File: src/rtl/branch_predictor.sv
// Direct-mapped 2-bit saturating-counter direction predictor.
// Zero-latency lookup for fetch, registered training, saturating stats.
module branch_predictor #(
   parameter int PC_W   = 16,
   parameter int IDX_W  = 6,
   parameter int STAT_W = 16
) (
   input  logic              clk,
   input  logic              rst_n,
   input  logic              lk_valid,
   input  logic [PC_W-1:0]   lk_pc,
   output logic              lk_taken,
   input  logic              upd_valid,
   input  logic [PC_W-1:0]   upd_pc,
   input  logic [2:0]        upd_cond,
   input  logic              upd_pred,
   input  logic              upd_miss,
   input  logic              tbl_clr,
   output logic [STAT_W-1:0] stat_br,
   output logic [STAT_W-1:0] stat_miss
);

   localparam int N = 1 << IDX_W;

   logic [1:0]        tbl_q [N];
   logic [STAT_W-1:0] br_q;
   logic [STAT_W-1:0] br_d;
   logic [STAT_W-1:0] miss_q;
   logic [STAT_W-1:0] miss_d;
   logic [IDX_W-1:0]  lk_idx;
   logic [IDX_W-1:0]  upd_idx;
   logic              upd_en;
   logic              act;
   logic [1:0]        cur;
   logic [1:0]        ctr_d;
   logic              unused_pc_hi;

   assign lk_idx   = lk_pc[IDX_W-1:0];
   assign upd_idx  = upd_pc[IDX_W-1:0];
   assign lk_taken = lk_valid & tbl_q[lk_idx][1];
   assign stat_br   = br_q;
   assign stat_miss = miss_q;

   // Upper PC bits do not take part in indexing (tagless table).
   assign unused_pc_hi = ^{lk_pc[PC_W-1:IDX_W],
                           upd_pc[PC_W-1:IDX_W]};

   // Next counter value and next statistics for the resolved branch.
   always_comb begin
      act    = upd_pred ^ upd_miss;
      upd_en = upd_valid & (upd_cond != 3'd7);
      cur    = tbl_q[upd_idx];
      ctr_d  = cur;
      br_d   = br_q;
      miss_d = miss_q;
      if (act) begin
         if (cur != 2'b11) ctr_d = cur + 2'b01;
      end else begin
         if (cur != 2'b00) ctr_d = cur - 2'b01;
      end
      if (upd_en) begin
         if (br_q != '1) br_d = br_q + 1'b1;
         if (upd_miss && (miss_q != '1))
            miss_d = miss_q + 1'b1;
      end
   end

   // Counter table: clear wins over training; single write port.
   always_ff @(posedge clk or negedge rst_n) begin
      if (!rst_n) begin
         for (int i = 0; i < N; i++)
            tbl_q[i] <= 2'b01;
      end else if (tbl_clr) begin
         for (int i = 0; i < N; i++)
            tbl_q[i] <= 2'b01;
      end else if (upd_en) begin
         tbl_q[upd_idx] <= ctr_d;
      end
   end

   // Statistics count every trained branch, even when the table clears.
   always_ff @(posedge clk or negedge rst_n) begin
      if (!rst_n) begin
         br_q   <= '0;
         miss_q <= '0;
      end else begin
         br_q   <= br_d;
         miss_q <= miss_d;
      end
   end

endmodule
File: config.mk
export PLATFORM = asap7
export DESIGN_NAME = branch_predictor
export DESIGN_NICKNAME = d
export VERILOG_FILES = /design/src/rtl/branch_predictor.sv
export SDC_FILE = /design/constraint.sdc
export NUM_CORES = 1
export LEC_CHECK = 0
export ABC_CLOCK_PERIOD_IN_PS = 570
export BUFFER_PORTS_ARGS = -buffer_cell BUFx2_ASAP7_75t_R
export CORE_UTILIZATION = 44
export CORNER = BC
export CTS_CLUSTER_DIAMETER = 30
export DETAILED_ROUTE_END_ITERATION = 8
export PLACE_DENSITY = 0.63
export REMOVE_ABC_BUFFERS = 1
export SLEW_MARGIN = 10
export SYNTH_ARGS = -nofsm -noshare
export SYNTH_HDL_FRONTEND = slang
export SYNTH_SLANG_ARGS = --single-unit
File: constraint.sdc
# times in ps, capacitances in fF
create_clock -name clk -period 570 [get_ports clk]
set_clock_uncertainty 20 [all_clocks]
set_input_delay 57 -clock clk [delete_from_list [all_inputs] [get_ports clk]]
set_output_delay 57 -clock clk [all_outputs]
set_load 2 [all_outputs]
File: asap7_excerpts/config.mk
# From asap7/config.mk (excerpt)
# A value set with ?= is a default, which the design's own settings replace.
export DONT_USE_CELLS          = *x1p*_ASAP7* *xp*_ASAP7*
export DONT_USE_CELLS          += SDF* ICG*
export MIN_ROUTING_LAYER       ?= M2
export MIN_CLK_ROUTING_LAYER   ?= M4
export MAX_ROUTING_LAYER       ?= M7
File: asap7_excerpts/tech.lef
# From asap7/lef/asap7_tech_1x_201209.lef (excerpt)
LAYER M2
  TYPE ROUTING ;
  DIRECTION HORIZONTAL ;
  WIDTH 0.018 ;
  PITCH 0.045 0.036 ;
END M2
LAYER M3
  TYPE ROUTING ;
  DIRECTION VERTICAL ;
  PITCH 0.036 ;
  WIDTH 0.018 ;
END M3
LAYER M4
  TYPE ROUTING ;
  DIRECTION HORIZONTAL ;
  PITCH 0.048 ;
  WIDTH 0.024 ;
END M4
LAYER M5
  TYPE ROUTING ;
  DIRECTION VERTICAL ;
  PITCH 0.048 ;
  WIDTH 0.024 ;
END M5
LAYER M6
  TYPE ROUTING ;
  DIRECTION HORIZONTAL ;
  PITCH 0.064 ;
  WIDTH 0.032 ;
END M6
LAYER M7
  TYPE ROUTING ;
  DIRECTION VERTICAL ;
  PITCH 0.064 ;
  WIDTH 0.032 ;
  TYPE ROUTING ;
  DIRECTION VERTICAL ;
END M7
# From asap7/lef/asap7sc7p5t_28_R_1x_220121a.lef (excerpt)
SITE asap7sc7p5t
  CLASS CORE ;
  SIZE 0.054 BY 0.270 ;
END asap7sc7p5t
File: asap7_excerpts/setRC.tcl
# From asap7/setRC.tcl (excerpt)
# Resistance in kohm and capacitance in fF, per um of wire. Final timing uses extracted values instead.
set_layer_rc -layer M2 -resistance 4.62311E-02 -capacitance 1.84542E-01
set_layer_rc -layer M3 -resistance 3.63251E-02 -capacitance 1.53955E-01
set_layer_rc -layer M4 -resistance 2.03083E-02 -capacitance 1.89434E-01
set_layer_rc -layer M5 -resistance 1.93005E-02 -capacitance 1.71593E-01
set_layer_rc -layer M6 -resistance 1.18619E-02 -capacitance 1.76146E-01
set_layer_rc -layer M7 -resistance 1.25311E-02 -capacitance 1.47030E-01
set_wire_rc -signal -resistance 3.23151E-02 -capacitance 1.73323E-01
set_wire_rc -clock -resistance 5.13971E-02 -capacitance 1.44549E-01
File: asap7_excerpts/cells.lib
/* Parts of the Liberty data used for synthesis and timing (excerpt, values as in the source).
   Cells: for some kinds of gate, the type with the most total area after synthesis of run 1. It
   also covers part of the worst setup path after synthesis of run 1. Delay tables are given for
   some arcs of that path. Of an arc's conditions, only those that set its delay on the path are
   kept. The other tables are samples, cut to their first index points. All files have the units and
   conditions of the first. Everything else is left out. */
/* asap7/lib/NLDM/asap7sc7p5t_AO_RVT_FF_nldm_211120.lib.gz */
library (asap7sc7p5t_AO_RVT_FF_nldm_211120) {
  delay_model : table_lookup;
  capacitive_load_unit (1,ff);
  leakage_power_unit : "1pW";
  time_unit : "1ps";
  voltage_unit : "1V";
  nom_temperature : 0;
  nom_voltage : 0.77;
  operating_conditions (PVT_0P77V_0C) {
    process : 1;
    temperature : 0;
    voltage : 0.77;
  }
  lu_table_template (delay_template_7x7_x1) {
    variable_1 : input_net_transition;
    variable_2 : total_output_net_capacitance;
  }
  cell (AO21x1_ASAP7_75t_R) {
    area : 0.08748;
    leakage_power () {
      value : 82.0151;
    }
    pin (Y) {
      direction : output;
      function : "(A1 * A2) + (B)";
    }
    pin (A1) {
      direction : input;
      capacitance : 0.620008;
      rise_capacitance : 0.620008;
      fall_capacitance : 0.611597;
    }
    pin (A2) {
      direction : input;
      capacitance : 0.634173;
      rise_capacitance : 0.634173;
      fall_capacitance : 0.634001;
    }
    pin (B) {
      direction : input;
      capacitance : 0.634463;
      rise_capacitance : 0.626818;
      fall_capacitance : 0.634463;
    }
  }
  cell (AO222x2_ASAP7_75t_R) {
    area : 0.17496;
    pin (Y) {
      direction : output;
      function : "(A1 * A2) + (B1 * B2) + (C1 * C2)";
      timing () {
        related_pin : "B1";
        timing_sense : positive_unate;
        timing_type : combinational;
        when : "(A1 * !A2 * B2 * C1 * !C2)";
        cell_fall (delay_template_7x7_x1) {
          index_1 ("5, 10, 20, 40, 80, 160, 320");
          index_2 ("1.44, 2.88, 5.76, 11.52, 23.04, 46.08, 92.16");
          values ( \
            "29.5443, 32.6247, 37.5625, 45.7342, 60.1022, 87.2903, 140.929", \
            "30.5994, 33.7023, 38.6565, 46.7888, 61.1681, 88.3587, 141.996", \
            "32.6936, 35.7984, 40.7439, 48.916, 63.2962, 90.487, 144.131", \
            "37.1872, 40.291, 45.2358, 53.4147, 67.8001, 94.9908, 148.614", \
            "44.4351, 47.6695, 52.7869, 61.0887, 75.5996, 102.773, 156.391", \
            "55.345, 58.8181, 64.16, 72.7007, 87.3828, 114.806, 168.575", \
            "72.286, 76.0976, 81.9037, 90.8935, 105.89, 133.38, 187.164" \
          );
        }
      }
    }
    pin (A1) {
      direction : input;
      capacitance : 0.612009;
      rise_capacitance : 0.604263;
      fall_capacitance : 0.612009;
    }
    pin (A2) {
      direction : input;
      capacitance : 0.577875;
      rise_capacitance : 0.577875;
      fall_capacitance : 0.577731;
    }
    pin (B1) {
      direction : input;
      capacitance : 0.608173;
      rise_capacitance : 0.601094;
      fall_capacitance : 0.608173;
    }
    pin (B2) {
      direction : input;
      capacitance : 0.561761;
      rise_capacitance : 0.561761;
      fall_capacitance : 0.56087;
    }
    pin (C1) {
      direction : input;
      capacitance : 0.652363;
      rise_capacitance : 0.652363;
      fall_capacitance : 0.652259;
    }
    pin (C2) {
      direction : input;
      capacitance : 0.609353;
      rise_capacitance : 0.609353;
      fall_capacitance : 0.602179;
    }
  }
}
/* asap7/lib/NLDM/asap7sc7p5t_INVBUF_RVT_FF_nldm_220122.lib.gz */
library (asap7sc7p5t_INVBUF_RVT_FF_nldm_211120) {
  lu_table_template (delay_template_7x7_x1) {
    variable_1 : input_net_transition;
    variable_2 : total_output_net_capacitance;
  }
  cell (BUFx6f_ASAP7_75t_R) {
    area : 0.1458;
    pin (Y) {
      direction : output;
      function : "A";
      timing () {
        related_pin : "A";
        timing_sense : positive_unate;
        timing_type : combinational;
        cell_fall (delay_template_7x7_x1) {
          index_1 ("5, 10, 20, 40, 80, 160, 320");
          index_2 ("2.88, 5.76, 11.52, 23.04, 46.08, 92.16, 184.32");
          values ( \
            "11.6621, 13.293, 16.0337, 20.8956, 30.1405, 48.369, 84.7359", \
            "13.3651, 14.9841, 17.745, 22.5971, 31.841, 50.0699, 86.4332", \
            "16.4406, 18.0847, 20.795, 25.6444, 34.9128, 53.1437, 89.5148", \
            "20.8547, 22.59, 25.426, 30.38, 39.6808, 57.9089, 94.2168", \
            "27.0463, 28.9333, 31.9833, 37.1106, 46.4456, 64.7215, 101.006", \
            "35.7222, 37.8226, 41.1084, 46.4533, 55.8543, 74.0139, 110.301", \
            "48.2373, 50.5824, 54.2681, 60.1279, 69.7688, 87.9994, 124.265" \
          );
        }
      }
    }
    pin (A) {
      direction : input;
      capacitance : 1.33316;
      rise_capacitance : 1.33316;
      fall_capacitance : 1.32962;
    }
  }
  cell (INVx1_ASAP7_75t_R) {
    area : 0.04374;
    leakage_power () {
      value : 32.6162;
    }
    pin (Y) {
      direction : output;
      function : "!A";
    }
    pin (A) {
      direction : input;
      capacitance : 0.683716;
      rise_capacitance : 0.683678;
      fall_capacitance : 0.683716;
    }
  }
}
/* asap7/lib/NLDM/asap7sc7p5t_OA_RVT_FF_nldm_211120.lib.gz */
library (asap7sc7p5t_OA_RVT_FF_nldm_211120) {
  lu_table_template (delay_template_7x7_x1) {
    variable_1 : input_net_transition;
    variable_2 : total_output_net_capacitance;
  }
  cell (OA21x2_ASAP7_75t_R) {
    area : 0.10206;
    leakage_power () {
      value : 118.393;
    }
    pin (Y) {
      direction : output;
      function : "(A1 * B) + (A2 * B)";
      timing () {
        related_pin : "A1";
        timing_sense : positive_unate;
        timing_type : combinational;
        cell_rise (delay_template_7x7_x1) {
          index_1 ("5, 10, 20, 40, 80, 160, 320");
          index_2 ("1.44, 2.88, 5.76, 11.52, 23.04, 46.08, 92.16");
          values ( \
            "15.7801, 18.3333, 22.7067, 30.6648, 46.0091, 76.4574, 137.218", \
            "17.2546, 19.8084, 24.1784, 32.1385, 47.4927, 77.9388, 138.706", \
            "20.0816, 22.6091, 26.9702, 34.9336, 50.287, 80.7305, 141.501", \
            "24.225, 26.8158, 31.2289, 39.2793, 54.6635, 85.1009, 145.87", \
            "29.7245, 32.3504, 36.7253, 44.8101, 60.2376, 90.7811, 151.581", \
            "36.7667, 39.6099, 44.1351, 52.1451, 67.4722, 97.9856, 158.933", \
            "45.6464, 48.9037, 53.8097, 61.9531, 77.3175, 107.738, 168.625" \
          );
        }
      }
    }
    pin (A1) {
      direction : input;
      capacitance : 0.618357;
      rise_capacitance : 0.61012;
      fall_capacitance : 0.618357;
    }
    pin (A2) {
      direction : input;
      capacitance : 0.64849;
      rise_capacitance : 0.64849;
      fall_capacitance : 0.648421;
    }
    pin (B) {
      direction : input;
      capacitance : 0.636321;
      rise_capacitance : 0.636321;
      fall_capacitance : 0.629252;
    }
  }
}
/* asap7/lib/NLDM/asap7sc7p5t_SIMPLE_RVT_FF_nldm_211120.lib.gz */
library (asap7sc7p5t_SIMPLE_RVT_FF_nldm_250407) {
  power_lut_template (power_template_7x7) {
    variable_1 : input_transition_time;
    variable_2 : total_output_net_capacitance;
  }
  cell (OR3x1_ASAP7_75t_R) {
    area : 0.08748;
    cell_leakage_power : 72.8067;
    leakage_power () {
      value : 72.8067;
    }
    pin (Y) {
      direction : output;
      function : "(A) + (B) + (C)";
      internal_power () {
        related_pin : "C";
        rise_power (power_template_7x7) {
          index_1 ("5, 10");
          index_2 ("0.72, 1.44");
          values ( \
            "0.327337, 0.338049", \
            "0.319188, 0.327706" \
          );
        }
      }
    }
    pin (A) {
      direction : input;
      capacitance : 0.653695;
      rise_capacitance : 0.653695;
      fall_capacitance : 0.652467;
    }
    pin (B) {
      direction : input;
      capacitance : 0.613187;
      rise_capacitance : 0.60146;
      fall_capacitance : 0.613187;
    }
    pin (C) {
      direction : input;
      capacitance : 0.646268;
      rise_capacitance : 0.633163;
      fall_capacitance : 0.646268;
    }
  }
}
/* asap7/lib/NLDM/asap7sc7p5t_SEQ_RVT_FF_nldm_220123.lib */
library (asap7sc7p5t_SEQ_RVT_FF_nldm_220123) {
  power_lut_template (passive_power_template_7x1) {
    variable_1 : input_transition_time;
  }
  cell (DFFASRHQNx1_ASAP7_75t_R) {
    area : 0.37908;
    leakage_power () {
      value : 190.671;
    }
    pin (QN) {
      direction : output;
      function : "IQN";
    }
    pin (CLK) {
      direction : input;
      capacitance : 0.503152;
      rise_capacitance : 0.503152;
      fall_capacitance : 0.502958;
      internal_power () {
        when : "(!D * !RESETN * !SETN * !QN)";
        rise_power (passive_power_template_7x1) {
          index_1 ("5, 10");
          values ( \
            "0.3345, 0.32966" \
          );
        }
      }
    }
    pin (D) {
      direction : input;
      capacitance : 0.623429;
      rise_capacitance : 0.623429;
      fall_capacitance : 0.620511;
    }
    pin (RESETN) {
      direction : input;
      capacitance : 0.802909;
      rise_capacitance : 0.802909;
      fall_capacitance : 0.800303;
    }
    pin (SETN) {
      direction : input;
      capacitance : 1.16446;
      rise_capacitance : 1.16211;
      fall_capacitance : 1.16446;
    }
    ff (IQN,IQNN) {
      clear : "!SETN";
      clocked_on : "CLK";
      next_state : "!D";
      preset : "!RESETN";
    }
  }
}
The excerpt's cells in the synthesized netlist of run 1:

Instances and area
* DFFASRHQNx1: count 160, area 60.653 µm²
* OR3x1: count 170, area 14.872 µm²
* INVx1: count 238, area 10.410 µm²
* OA21x2: count 85, area 8.675 µm²
* AO21x1: count 83, area 7.261 µm²
* BUFx6f: count 9, area 1.312 µm²
* AO222x2: count 2, area 0.350 µm²
* types not in the excerpt (36): count 411, area 44.790 µm²
* all cells: count 1158, area 148.322 µm²

Cell delays on the worst setup path before layout of run 1:

OpenSTA, ideal clock, no wires.

* kind: input to register
* input arrival: 57.0 ps

Arcs
* BUFx6f: pins A to Y, edges fall to fall, slew at the input 0.0 ps, fanout 10, load capacitance 10.86 fF, cell delay 14.0 ps, output arrival 71.0 ps
* BUFx12f: pins A to Y, edges fall to fall, slew at the input 12.6 ps, fanout 10, load capacitance 9.07 fF, cell delay 15.6 ps, output arrival 86.7 ps
* BUFx3: pins A to Y, edges fall to fall, slew at the input 8.2 ps, fanout 10, load capacitance 6.57 fF, cell delay 18.2 ps, output arrival 104.9 ps
* AO21x1: pins A2 to Y, edges fall to fall, slew at the input 14.1 ps, fanout 1, load capacitance 0.61 fF, cell delay 15.6 ps, output arrival 120.5 ps
* AO222x2: pins B1 to Y, edges fall to fall, slew at the input 6.7 ps, fanout 1, load capacitance 1.08 fF, cell delay 29.1 ps, output arrival 149.6 ps
* OAI21x1: pins A2 to Y, edges fall to rise, slew at the input 10.3 ps, fanout 1, load capacitance 0.61 fF, cell delay 8.6 ps, output arrival 158.2 ps
* AND4x1: pins C to Y, edges rise to rise, slew at the input 10.9 ps, fanout 4, load capacitance 3.69 fF, cell delay 32.2 ps, output arrival 190.4 ps
* AO21x1: pins A1 to Y, edges rise to rise, slew at the input 27.6 ps, fanout 1, load capacitance 0.56 fF, cell delay 14.9 ps, output arrival 205.2 ps
* OA22x2: pins B1 to Y, edges rise to rise, slew at the input 7.3 ps, fanout 1, load capacitance 2.60 fF, cell delay 19.4 ps, output arrival 224.6 ps
* BUFx12f: pins A to Y, edges rise to rise, slew at the input 12.0 ps, fanout 10, load capacitance 18.09 fF, cell delay 17.5 ps, output arrival 242.1 ps
* BUFx12f: pins A to Y, edges rise to rise, slew at the input 14.3 ps, fanout 10, load capacitance 6.10 fF, cell delay 14.5 ps, output arrival 256.6 ps
* OA21x2: pins A1 to Y, edges rise to rise, slew at the input 7.4 ps, fanout 1, load capacitance 0.62 fF, cell delay 15.0 ps, output arrival 271.6 ps

* data arrival time: 271.6 ps
* required time: 535.3 ps
* path slack: 263.7 ps

==> results of run 1 <==
==> where the power goes <==
part | switching, mW | leakage (nW) | total (mW) | internal, mW
clock network | 0.194 | 4.76 | 0.402 | 0.208
logic | 0.137 | 69.1 | 0.235 | 0.0974
registers | 0.0257 | 18.4 | 0.370 | 0.344
total | 0.357 | 92.3 | 1.01 | 0.650
==> registers in the layout, indices dropped and copies added, names as in the netlist <==
name and cells:
tbl_q 128, stat_br 16, stat_miss 16
==> how the worst max path moves through the flow <==
stage / startpoint / end / slack, ps / depth (start not counted)
6_report: upd_pc[0] / tbl_q[85]$_DFFE_PN0P_ / 172 / 10
5_1_grt: upd_pc[0] / tbl_q[87]$_DFFE_PN0P_ / 171 / 10
4_1_cts: upd_pc[0] / tbl_q[85]$_DFFE_PN0P_ / 182 / 10
3_5_place_dp: upd_pc[0] / tbl_q[87]$_DFFE_PN0P_ / 118 / 10
3_3_place_gp: upd_pc[0] / tbl_q[85]$_DFFE_PN0P_ / 119 / 10
2_1_floorplan: upd_pc[0] / tbl_q[73]$_DFFE_PN0P_ / 230 / 8
==> area by class of cell <==
cell class | instances | area (sq um) | share of cell area
clock buffer | 19 | 3.835 | 0.02339
clock inverter | 13 | 2.406 | 0.01468
multi-input combinational | 690 | 69.93 | 0.4266
timing repair buffer | 71 | 5.599 | 0.03415
tap | 134 | 3.907 | 0.02384
inverter | 241 | 10.60 | 0.06466
sequential | 160 | 60.65 | 0.3700
tie | 160 | 6.998 | 0.04269
==> timing repair <==
action / CTS / global route
setup buffers: 0 / 0
endpoints found under the setup margin: 0 / 0
gates resized for setup: 0 / 0
hold buffers: 2 / 0
endpoints found under the hold margin: 27 / 0
==> kinds of logic after synthesis <==
family / share of synthesized area
other: 0.0002949
buffers and inverters: 0.1193
AO/OA/AOI/OAI: 0.2204
AND/OR/NAND/NOR: 0.2273
flip-flops: 0.4089
XOR/XNOR: 0.02379
==> cells in the mapped netlist, drive strengths merged (3+ instances only) <==
library cell	instances
INV	241
OR3	170
DFFASRHQN	160
AO21	87
OA21	85
BUF	66
AND3	63
NAND2	48
OA211	46
NOR2	29
AND2	28
XNOR2	21
OAI21	18
OR4	15
OAI22	14
OR2	13
AO32	7
OA22	7
NAND3	6
AO31	5
AOI21	5
AOI22	5
AO221	4
OA31	3
==> routing by layer <==
layer,up-vias,part of all wire,track usage
M4,35,0.11,0.03436
M3,748,0.48,0.2173
M7,-,0,0
M6,0,0,0
M1,4066,-,-
M2,6424,0.39,0.2667
M5,0,0.013,0.01748
==> per-stage QoR <==
stage,util,power [mW]
2_1_floorplan,-,0.5276
3_3_place_gp,0.4757,0.6101
3_5_place_dp,0.4757,0.6113
4_1_cts,0.4950,1.010
5_1_grt,0.4950,1.036
6_report,0.4950,1.007
==> results.ini, run 1 <==
[placement]
dp.cells = 1454
place_ws_ps = 117.6
dpl.hpwl_mm = 2.466
port_buffers = 54
place_area_sq_um = 157.5
gp_congestion = 0.6409

[setup_path]
critical_path_buf_inv_count = 3
crit_path_end_kind = flip-flop
crit_type = in2reg
cp_top_family = compound AO/OA/AOI/OAI gates
reg2reg_from = tbl_q[30]$_DFFE_PN1P_
r2r_cells = 9
worstPathCellList = BUFx2, INVx2, AND3x1, AO32x1, OR4x1, AO32x1, OR3x1, AO211x2, BUFx3, AO21x2
arrival_ps = 434
startpoint_type = input port
r2r_end = tbl_q[75]$_DFFE_PN0P_
crit_slowest_cell = AO211x2
r2r_slack_ps = 242
cpPeakStageDelay_ps = 53
path_common_cell = AO32x1
crit_path_max_fanout = 33
worst_ep_required_time_ps = 606

[clock_tree]
clkLatencyLatePin_ps = 66
cts-root-buf = BUFx4
clk_pin_slew_worst_paths_ps = 13
cts_tree = built
clockBufferDepth = 2
cts-htree-levels = 4
cts_buffers = 17
cts_sinks = 160

[route]
drt-initial-drc-count = 339
via_per_inst = 7.576
ant_nets = 0
wl_per_cell_um = 2.497
routed_wl_mm = 3.716
drc = 0
wl_m3_mm = 1.798
dr.pass1.iters = 4
wl_m4_um = 417
wl_m2_mm = 1.452
vias = 11270

[final_layout]
most-common-layout-cells = INVx1, OR3x1, DFFASRHQNx1, TIEHIx1, OA21x2
syn_to_final_growth_pct = 10.52
final_area_sq_um = 163.9
layout_commonest_cell = INVx1
antenna_cells = 0
drive_above_1_share = 0.2408
finalNetCount = 1383
nFillCells = 1796
fin_cells = 1488

[power]
powerDensity_nw_per_um2 = 6144
p_leak_nw = 92.30
ir_worst_vdd_uv = 2041

[grt]
grt_use_total = 0.1096
grt_pass1_vias = 9837
grt_pass1_wl_mm = 5.559
gr-total-overflow = 0
grt_max_degree = 107

[synth]
synth_warnings = 1
synthesis.area_sq_um = 148.3
syn_inst = 1158
synth_async_sr_flop_share = 1.000
synth_area_leader_cell = DFFASRHQNx1
ys_types = 43
seq_area_frac_synth = 0.4089
yosys.area.top_type_share = 0.4089
ys_ff_latch = 160
synth_ff_type = DFFASRHQNx1
synth_top_cells_by_area = DFFASRHQNx1, OR3x1, INVx1
avgSynthCellArea_sq_um = 0.1281

[sta]
finalCritPeriodShare = 0.6976
fmax_ghz = 2.515
maxSlewViolCount = 0
setup_ws_ps = 172.4
finalSetupViolations = 0
rsz0062_at_grt = false
finalSetupTns_ps = 0
period_minus_slack_ps = 397.6
hold_viol_final = 0
tightest_slew_ps = 188.3
whs_ps = 2.394
slew_headroom = 0.4115

[die]
initial_core_util = 0.4479
row_count = 67
die_x_um = 20.36
die_area_sq_um = 414.5
chipHeight_um = 20.36
io_pins = 75
coreArea_sq_um = 331.2

[job]
maxCapViolations = 0

[worst_hold_path]
hold_path_class = in2async

[status]
status = finished, final reports clean

No activity file was read; power rests on OpenSTA's default activity.
==> run 2: changes to the inputs <==
--- a/config.mk
+++ b/config.mk
@@ -5,13 +5,13 @@
 export SDC_FILE = /design/constraint.sdc
 export NUM_CORES = 1
 export LEC_CHECK = 0
-export ABC_CLOCK_PERIOD_IN_PS = 570
+export ABC_CLOCK_PERIOD_IN_PS = 350
 export BUFFER_PORTS_ARGS = -buffer_cell BUFx2_ASAP7_75t_R
 export CORE_UTILIZATION = 44
 export CORNER = BC
 export CTS_CLUSTER_DIAMETER = 30
 export DETAILED_ROUTE_END_ITERATION = 8
-export PLACE_DENSITY = 0.63
+export PLACE_DENSITY = 0.65
 export REMOVE_ABC_BUFFERS = 1
 export SLEW_MARGIN = 10
 export SYNTH_ARGS = -nofsm -noshare
==> constraint.sdc (replaced) <==
# times in ps, capacitances in fF
create_clock -name clk -period 350 [get_ports clk]
set_clock_uncertainty 20 [all_clocks]
set_input_delay 35 -clock clk [delete_from_list [all_inputs] [get_ports clk]]
set_output_delay 35 -clock clk [all_outputs]
set_load 2 [all_outputs]
==> run 2 against run 1 <==
Count of clock-buffer cells in the layout fell by 1. Critical path type is now reg2out. Clock power grew 57%. Die area unchanged. Routed wire length down 1.7%. Setup slack lost 140 ps. First-iteration DRC count shrank 2.7%. Sequential share of layout area decreased by 0.62 points. Non-clock buffer count rose by 29. Largest power group unchanged.
==> results.ini, run 2 (synthesized netlist as in run 1, its figures left out) <==
[die]
die_area_sq_um = 414.5  ; unchanged
row_count = 67  ; unchanged
io_pins = 75  ; unchanged
chipHeight_um = 20.36  ; unchanged
initial_core_util = 0.4479  ; unchanged
die_x_um = 20.36  ; unchanged
coreArea_sq_um = 331.2  ; unchanged

[worst_hold_path]
hold_path_class = in2async

[route]
dr.pass1.iters = 4  ; unchanged
drc = 0  ; unchanged
ant_nets = 0  ; unchanged
vias = 11330  ; +0.53%
wl_per_cell_um = 2.409  ; -3.5%
drt-initial-drc-count = 330  ; -2.7%
wl_m4_um = 434  ; +4.1%
wl_m3_mm = 1.736  ; -3.4%
wl_m2_mm = 1.414  ; -2.6%
routed_wl_mm = 3.654  ; -1.7%
via_per_inst = 7.471  ; -1.4%

[clock_tree]
cts-root-buf = BUFx4
cts_resized = 0  ; unchanged
cts_buffers = 17  ; unchanged
clockBufferDepth = 2  ; unchanged
cts-htree-levels = 4  ; unchanged
clk_pin_slew_worst_paths_ps = 15  ; +2 ps
cts_sinks = 160  ; unchanged
clkLatencyLatePin_ps = 66  ; about the same
cts_tree = built

[placement]
gp_congestion = 0.6377  ; -0.50%
dpl.hpwl_mm = 2.585  ; +4.8%
port_buffers = 54  ; unchanged
place_area_sq_um = 160.2  ; +1.7%
dp.cells = 1478  ; +1.7%

[final_layout]
fin_cells = 1517  ; +1.9%
largest_reg_flops = 128  ; unchanged
syn_to_final_growth_pct = 12.41
most-common-layout-cells = INVx1, OR3x1, DFFASRHQNx1, TIEHIx1, OA21x2
finalNetCount = 1412  ; +2.1%
top_register = tbl_q
layout_commonest_cell = INVx1
antenna_cells = 0  ; unchanged
drive_above_1_share = 0.2567  ; +0.01592
final_area_sq_um = 166.7  ; +1.7%

[setup_path]
worstPathCellList = NAND2x1, OA211x2, OR3x1, OA211x2, OR3x1, AND3x1, OA21x2, BUFx2
r2r_end = stat_miss[12]$_DFFE_PN0P_
crit_type = reg2out
crit_path_max_fanout = 3  ; -91%
r2r_slack_ps = 64  ; -178 ps
crit_slowest_cell = DFFASRHQNx1
reg2reg_from = stat_miss[0]$_DFFE_PN0P_
crit_path_start = tbl_q[97]$_DFFE_PN0P_
crit_path_end_kind = primary output
worst_ep_required_time_ps = 295  ; -311 ps
cpPeakStageDelay_ps = 52  ; about the same
startpoint_type = flip-flop
arrival_ps = 267  ; -167 ps
r2r_cells = 8  ; -1

[status]
status = finished, final reports clean

[sta]
tightest_slew_ps = 165.9  ; -22.40 ps
hold_viol_final = 0  ; unchanged
fmax_ghz = 3.107
finalSetupTns_ps = 0  ; unchanged
rsz0062_at_grt = false
finalSetupViolations = 0  ; unchanged
period_minus_slack_ps = 321.9
finalCritPeriodShare = 0.9197
slew_headroom = 0.4815  ; +0.06999
whs_ps = 4.855  ; +2.461 ps
maxSlewViolCount = 0  ; unchanged

[power]
internal_power_mw = 1.045  ; +61%
ir_worst_vdd_uv = 3601  ; +76%
p_sw_uw = 582.4  ; +63%
design_power_total_mw = 1.627  ; +62%
powerDensity_nw_per_um2 = 9760  ; +59%
p_leak_nw = 94.75  ; +2.7%
pwr-share-seq = 0.370  ; +0.003
p_clk_frac = 0.388  ; -0.012
pwr-share-comb = 0.242  ; +0.009
swShare = 0.3579  ; +0.002954

[grt]
grt_use_total = 0.1088  ; -0.0007266
grt_pass1_vias = 9856  ; +0.19%
gr-total-overflow = 0  ; unchanged
grt_max_degree = 107  ; unchanged
grt_pass1_wl_mm = 5.556  ; about the same

[job]
maxCapViolations = 0  ; unchanged

## run 2: cell types whose count changed in the layout (fill, tap and decap cells not counted), sizes merged
| cell | change |
|---|---|
| BUF | +28 |
| INV | +1 |
## run 2: repair_timing
item,in CTS,in global routing
hold buffers,7,0
setup buffers,0,0
endpoints found under the hold margin,36,0
## run 2: worst max-delay path, delay by kind of cell (launching register included)
kind,cells,cell delay [ps]
compound gates,3,67
buf+inv,1,15
flops,1,52
simple gates,4,66
## run 2: final cells by class
| type | count | area, sq um |
|---|---|---|
| clock buffer | 18 | 3.543 |
| clock inverter | 14 | 2.508 |
| fill | 1754 | 164.4 |
| inverter | 241 | 10.60 |
| multi-input combinational | 690 | 69.93 |
| sequential | 160 | 60.65 |
| tap | 134 | 3.907 |
| tie | 160 | 6.998 |
| timing repair buffer | 100 | 8.588 |
## run 2: per-stage QoR
step                worst slack (ps)    util
CTS                            28.93  0.5035
global placement               8.438  0.4836
finish                         28.10  0.5035
floorplan                      31.72       -
detailed placement             8.466  0.4836
global route                   21.29  0.5035
## run 2: worst max path at each step
| stage | to | slack [ps] | cells after the start |
|---|---|---|---|
| 3_5_place_dp | tbl_q[36]$_DFFE_PN1P_ | 8 | 10 |
| 6_report | lk_taken | 28 | 8 |
| 3_3_place_gp | tbl_q[54]$_DFFE_PN1P_ | 8 | 10 |
| 4_1_cts | lk_taken | 29 | 8 |
| 2_1_floorplan | tbl_q[73]$_DFFE_PN0P_ | 32 | 8 |
| 5_1_grt | lk_taken | 21 | 8 |
## run 2: routing by layer
| metal | share of wire | global-route usage |
|---|---|---|
| M7 | 0.0014 | 0 |
| M6 | 0.00082 | 0 |
| M5 | 0.016 | 0.02024 |
| M4 | 0.12 | 0.03455 |
| M3 | 0.48 | 0.2087 |
| M2 | 0.39 | 0.2709 |
## run 2: power by group through the flow
stage                     sequential [mW]  clock [mW]  combinational (mW)
after detailed placement            0.616           0               0.391
final                               0.603       0.631               0.394
after CTS                           0.603       0.636               0.394
after floorplan                     0.609           0               0.250
after global placement              0.615           0               0.389
after global routing                0.606       0.658               0.412
==> run 3: changes to the inputs <==
--- a/config.mk
+++ b/config.mk
@@ -11,7 +11,7 @@
 export CORNER = BC
 export CTS_CLUSTER_DIAMETER = 30
 export DETAILED_ROUTE_END_ITERATION = 8
-export PLACE_DENSITY = 0.65
+export PLACE_DENSITY = 0.71
 export REMOVE_ABC_BUFFERS = 1
 export SLEW_MARGIN = 10
 export SYNTH_ARGS = -nofsm -noshare
==> run 3 against run 2 <==
Power up 0.18%. Via count rose by 2.0%. Non-clock buffer count down 5. Critical path depth is the same. Routed wire length increased by 0.63%. Critical endpoint unchanged. Sequential share of layout area rose by 0.25 points. Clock power is 0.6% higher. Global-route usage shrank 0.057 points. Cell count shrank 0.33%. Maximum frequency down 0.81%.
==> results.ini, run 3 (synthesized netlist as in run 1, its figures left out) <==
[status]
status = finished, final reports clean

[die]
chipHeight_um = 20.36  ; unchanged
io_pins = 75  ; unchanged
row_count = 67  ; unchanged
initial_core_util = 0.4479  ; unchanged
die_area_sq_um = 414.5  ; unchanged
die_x_um = 20.36  ; unchanged
coreArea_sq_um = 331.2  ; unchanged

[clock_tree]
clockBufferDepth = 2  ; unchanged
clk_pin_slew_worst_paths_ps = 13  ; -2 ps
cts_tree = built
cts_buffers = 17  ; unchanged
cts_setup_buffers = 0  ; unchanged
cts-htree-levels = 4  ; unchanged
cts_resized = 0  ; unchanged
cts-root-buf = BUFx4
cts_sinks = 160  ; unchanged
cts_hold_buf = 6  ; -1
clkLatencyLatePin_ps = 65  ; about the same

[power]
powerDensity_nw_per_um2 = 9846  ; +0.88%
swShare = 0.3410  ; -0.01691
p_clk_frac = 0.390  ; +0.002
ir_worst_vdd_uv = 3914  ; +8.7%
pwr-share-comb = 0.241  ; about the same
pwr-share-seq = 0.370  ; about the same
p_sw_uw = 555.9  ; -4.6%
internal_power_mw = 1.074  ; +2.8%
p_leak_nw = 94.61  ; -0.16%

[sta]
tightest_slew_ps = 198.4  ; +32.46 ps
hold_viol_final = 0  ; unchanged
fmax_ghz = 3.082  ; -0.81%
period_minus_slack_ps = 324.5  ; +2.615 ps
setup_ws_ps = 25.48  ; -2.615 ps
finalSetupTns_ps = 0  ; unchanged
finalCritPeriodShare = 0.9272  ; +0.007472
rsz0062_at_grt = false
maxSlewViolCount = 0  ; unchanged
slew_headroom = 0.3801  ; -0.1015
finalSetupViolations = 0  ; unchanged
whs_ps = 2.806  ; -2.049 ps

[setup_path]
r2r_end = stat_miss[12]$_DFFE_PN0P_
r2r_slack_ps = 64  ; about the same
crit_slowest_cell = DFFASRHQNx1
startpoint_type = flip-flop
r2r_cells = 8  ; unchanged
worstPathCellList = NAND2x1, OA211x2, OR3x1, OA211x2, OR3x1, AND3x1, OA21x2, BUFx2
worst_ep_required_time_ps = 295  ; about the same
crit_path_end_kind = primary output
cpPeakStageDelay_ps = 52  ; about the same
crit_path_max_fanout = 3  ; unchanged
arrival_ps = 270  ; +3 ps
reg2reg_from = stat_miss[0]$_DFFE_PN0P_
crit_type = reg2out

[final_layout]
register_area_sq_um = 60.65  ; unchanged
drive_above_1_share = 0.2540  ; -0.002697
most-common-layout-cells = INVx1, OR3x1, DFFASRHQNx1, TIEHIx1, OA21x2
top_register = tbl_q
syn_to_final_growth_pct = 11.63
largest_reg_flops = 128  ; unchanged
layout_commonest_cell = INVx1
multi_input_area_sq_um = 69.93  ; unchanged
finalNetCount = 1407  ; -0.35%
antenna_cells = 0  ; unchanged
nFillCells = 1705  ; -2.8%
post-route-util = 0.5000  ; -0.003478

[grt]
grt_pass1_vias = 10030  ; +1.7%
grt_use_total = 0.1083  ; -0.0005706
gr-total-overflow = 0  ; unchanged
grt_max_degree = 95  ; -11%
grt_pass1_wl_mm = 5.566  ; +0.18%

[placement]
gp_congestion = 0.6384  ; +0.11%
place_ws_ps = 11.42  ; +2.956 ps
port_buffers = 54  ; unchanged
dpl.hpwl_mm = 2.520  ; -2.5%

[route]
via_per_inst = 7.644  ; +2.3%
vias = 11560  ; +2.0%
ant_nets = 0  ; unchanged
drt-initial-drc-count = 326  ; -1.2%
drc = 0  ; unchanged
dr.pass1.iters = 4  ; unchanged
wl_per_cell_um = 2.432  ; +0.96%
routed_wl_mm = 3.677  ; +0.63%

[job]
maxCapViolations = 0  ; unchanged

[worst_hold_path]
hold_path_class = in2async

run 3: cell count changes in the layout (fill, tap and decap cells not counted), sizes merged:
cell	previous run	this run
CKINVDC	5	1
BUF	118	117
run 3: worst max path at each step:
stage / from / endpoint / slack (ps)
finish: tbl_q[97]$_DFFE_PN0P_ / lk_taken / 25
global route: tbl_q[97]$_DFFE_PN0P_ / lk_taken / 20
CTS: tbl_q[97]$_DFFE_PN0P_ / lk_taken / 26
detailed placement: upd_pc[1] / tbl_q[20]$_DFFE_PN1P_ / 11
global placement: upd_pc[1] / tbl_q[30]$_DFFE_PN1P_ / 14
floorplan: upd_pc[0] / tbl_q[73]$_DFFE_PN0P_ / 32
run 3: per-layer routing:
metal / track usage / wire (um) / vias to the layer above / part of all wire
M1: - / - / 4114 / -
M2: 0.2559 / 1259 / 6326 / 0.34
M3: 0.2091 / 1736 / 1057 / 0.47
M4: 0.04818 / 624 / 58 / 0.17
M5: 0.01847 / 55 / 2 / 0.015
M6: 0 / 0 / 0 / 0
M7: 0 / 0 / - / 0
run 3: through the flow:
step | total power [mW] | area, sq um | instances
finish | 1.630 | 165.6 | 1512
global route | 1.673 | 165.6 | 1512
CTS | 1.634 | 165.6 | 1512
detailed placement | 1.003 | 159.9 | 1474
global placement | 1.001 | 159.9 | 1474
floorplan | 0.8592 | 148.2 | 1251
run 3: critical path: cells and delay by family, from the launching register on:
kind,cells,cell delay (ps)
AO/OA/AOI/OAI,3,70
AND/OR/NAND/NOR,4,68
flip-flops,1,52
buffers and inverters,1,15
run 3: final cells by class:
| type | count | area share |
|---|---|---|
| clock inverter | 10 | 0.006693 |
| inverter | 241 | 0.06402 |
| sequential | 160 | 0.3663 |
| multi-input combinational | 690 | 0.4223 |
| tap | 134 | 0.02360 |
| timing repair buffer | 95 | 0.04967 |
| clock buffer | 22 | 0.02510 |
| tie | 160 | 0.04227 |
run 3: power by group through the flow:
stage               Sequential [mW]  Clock (mW)  Combinational, mW
finish                        0.603       0.635              0.392
global placement              0.615           0              0.386
CTS                           0.603       0.640              0.391
global route                  0.605       0.659              0.409
detailed placement            0.615           0              0.388
floorplan                     0.609           0              0.250
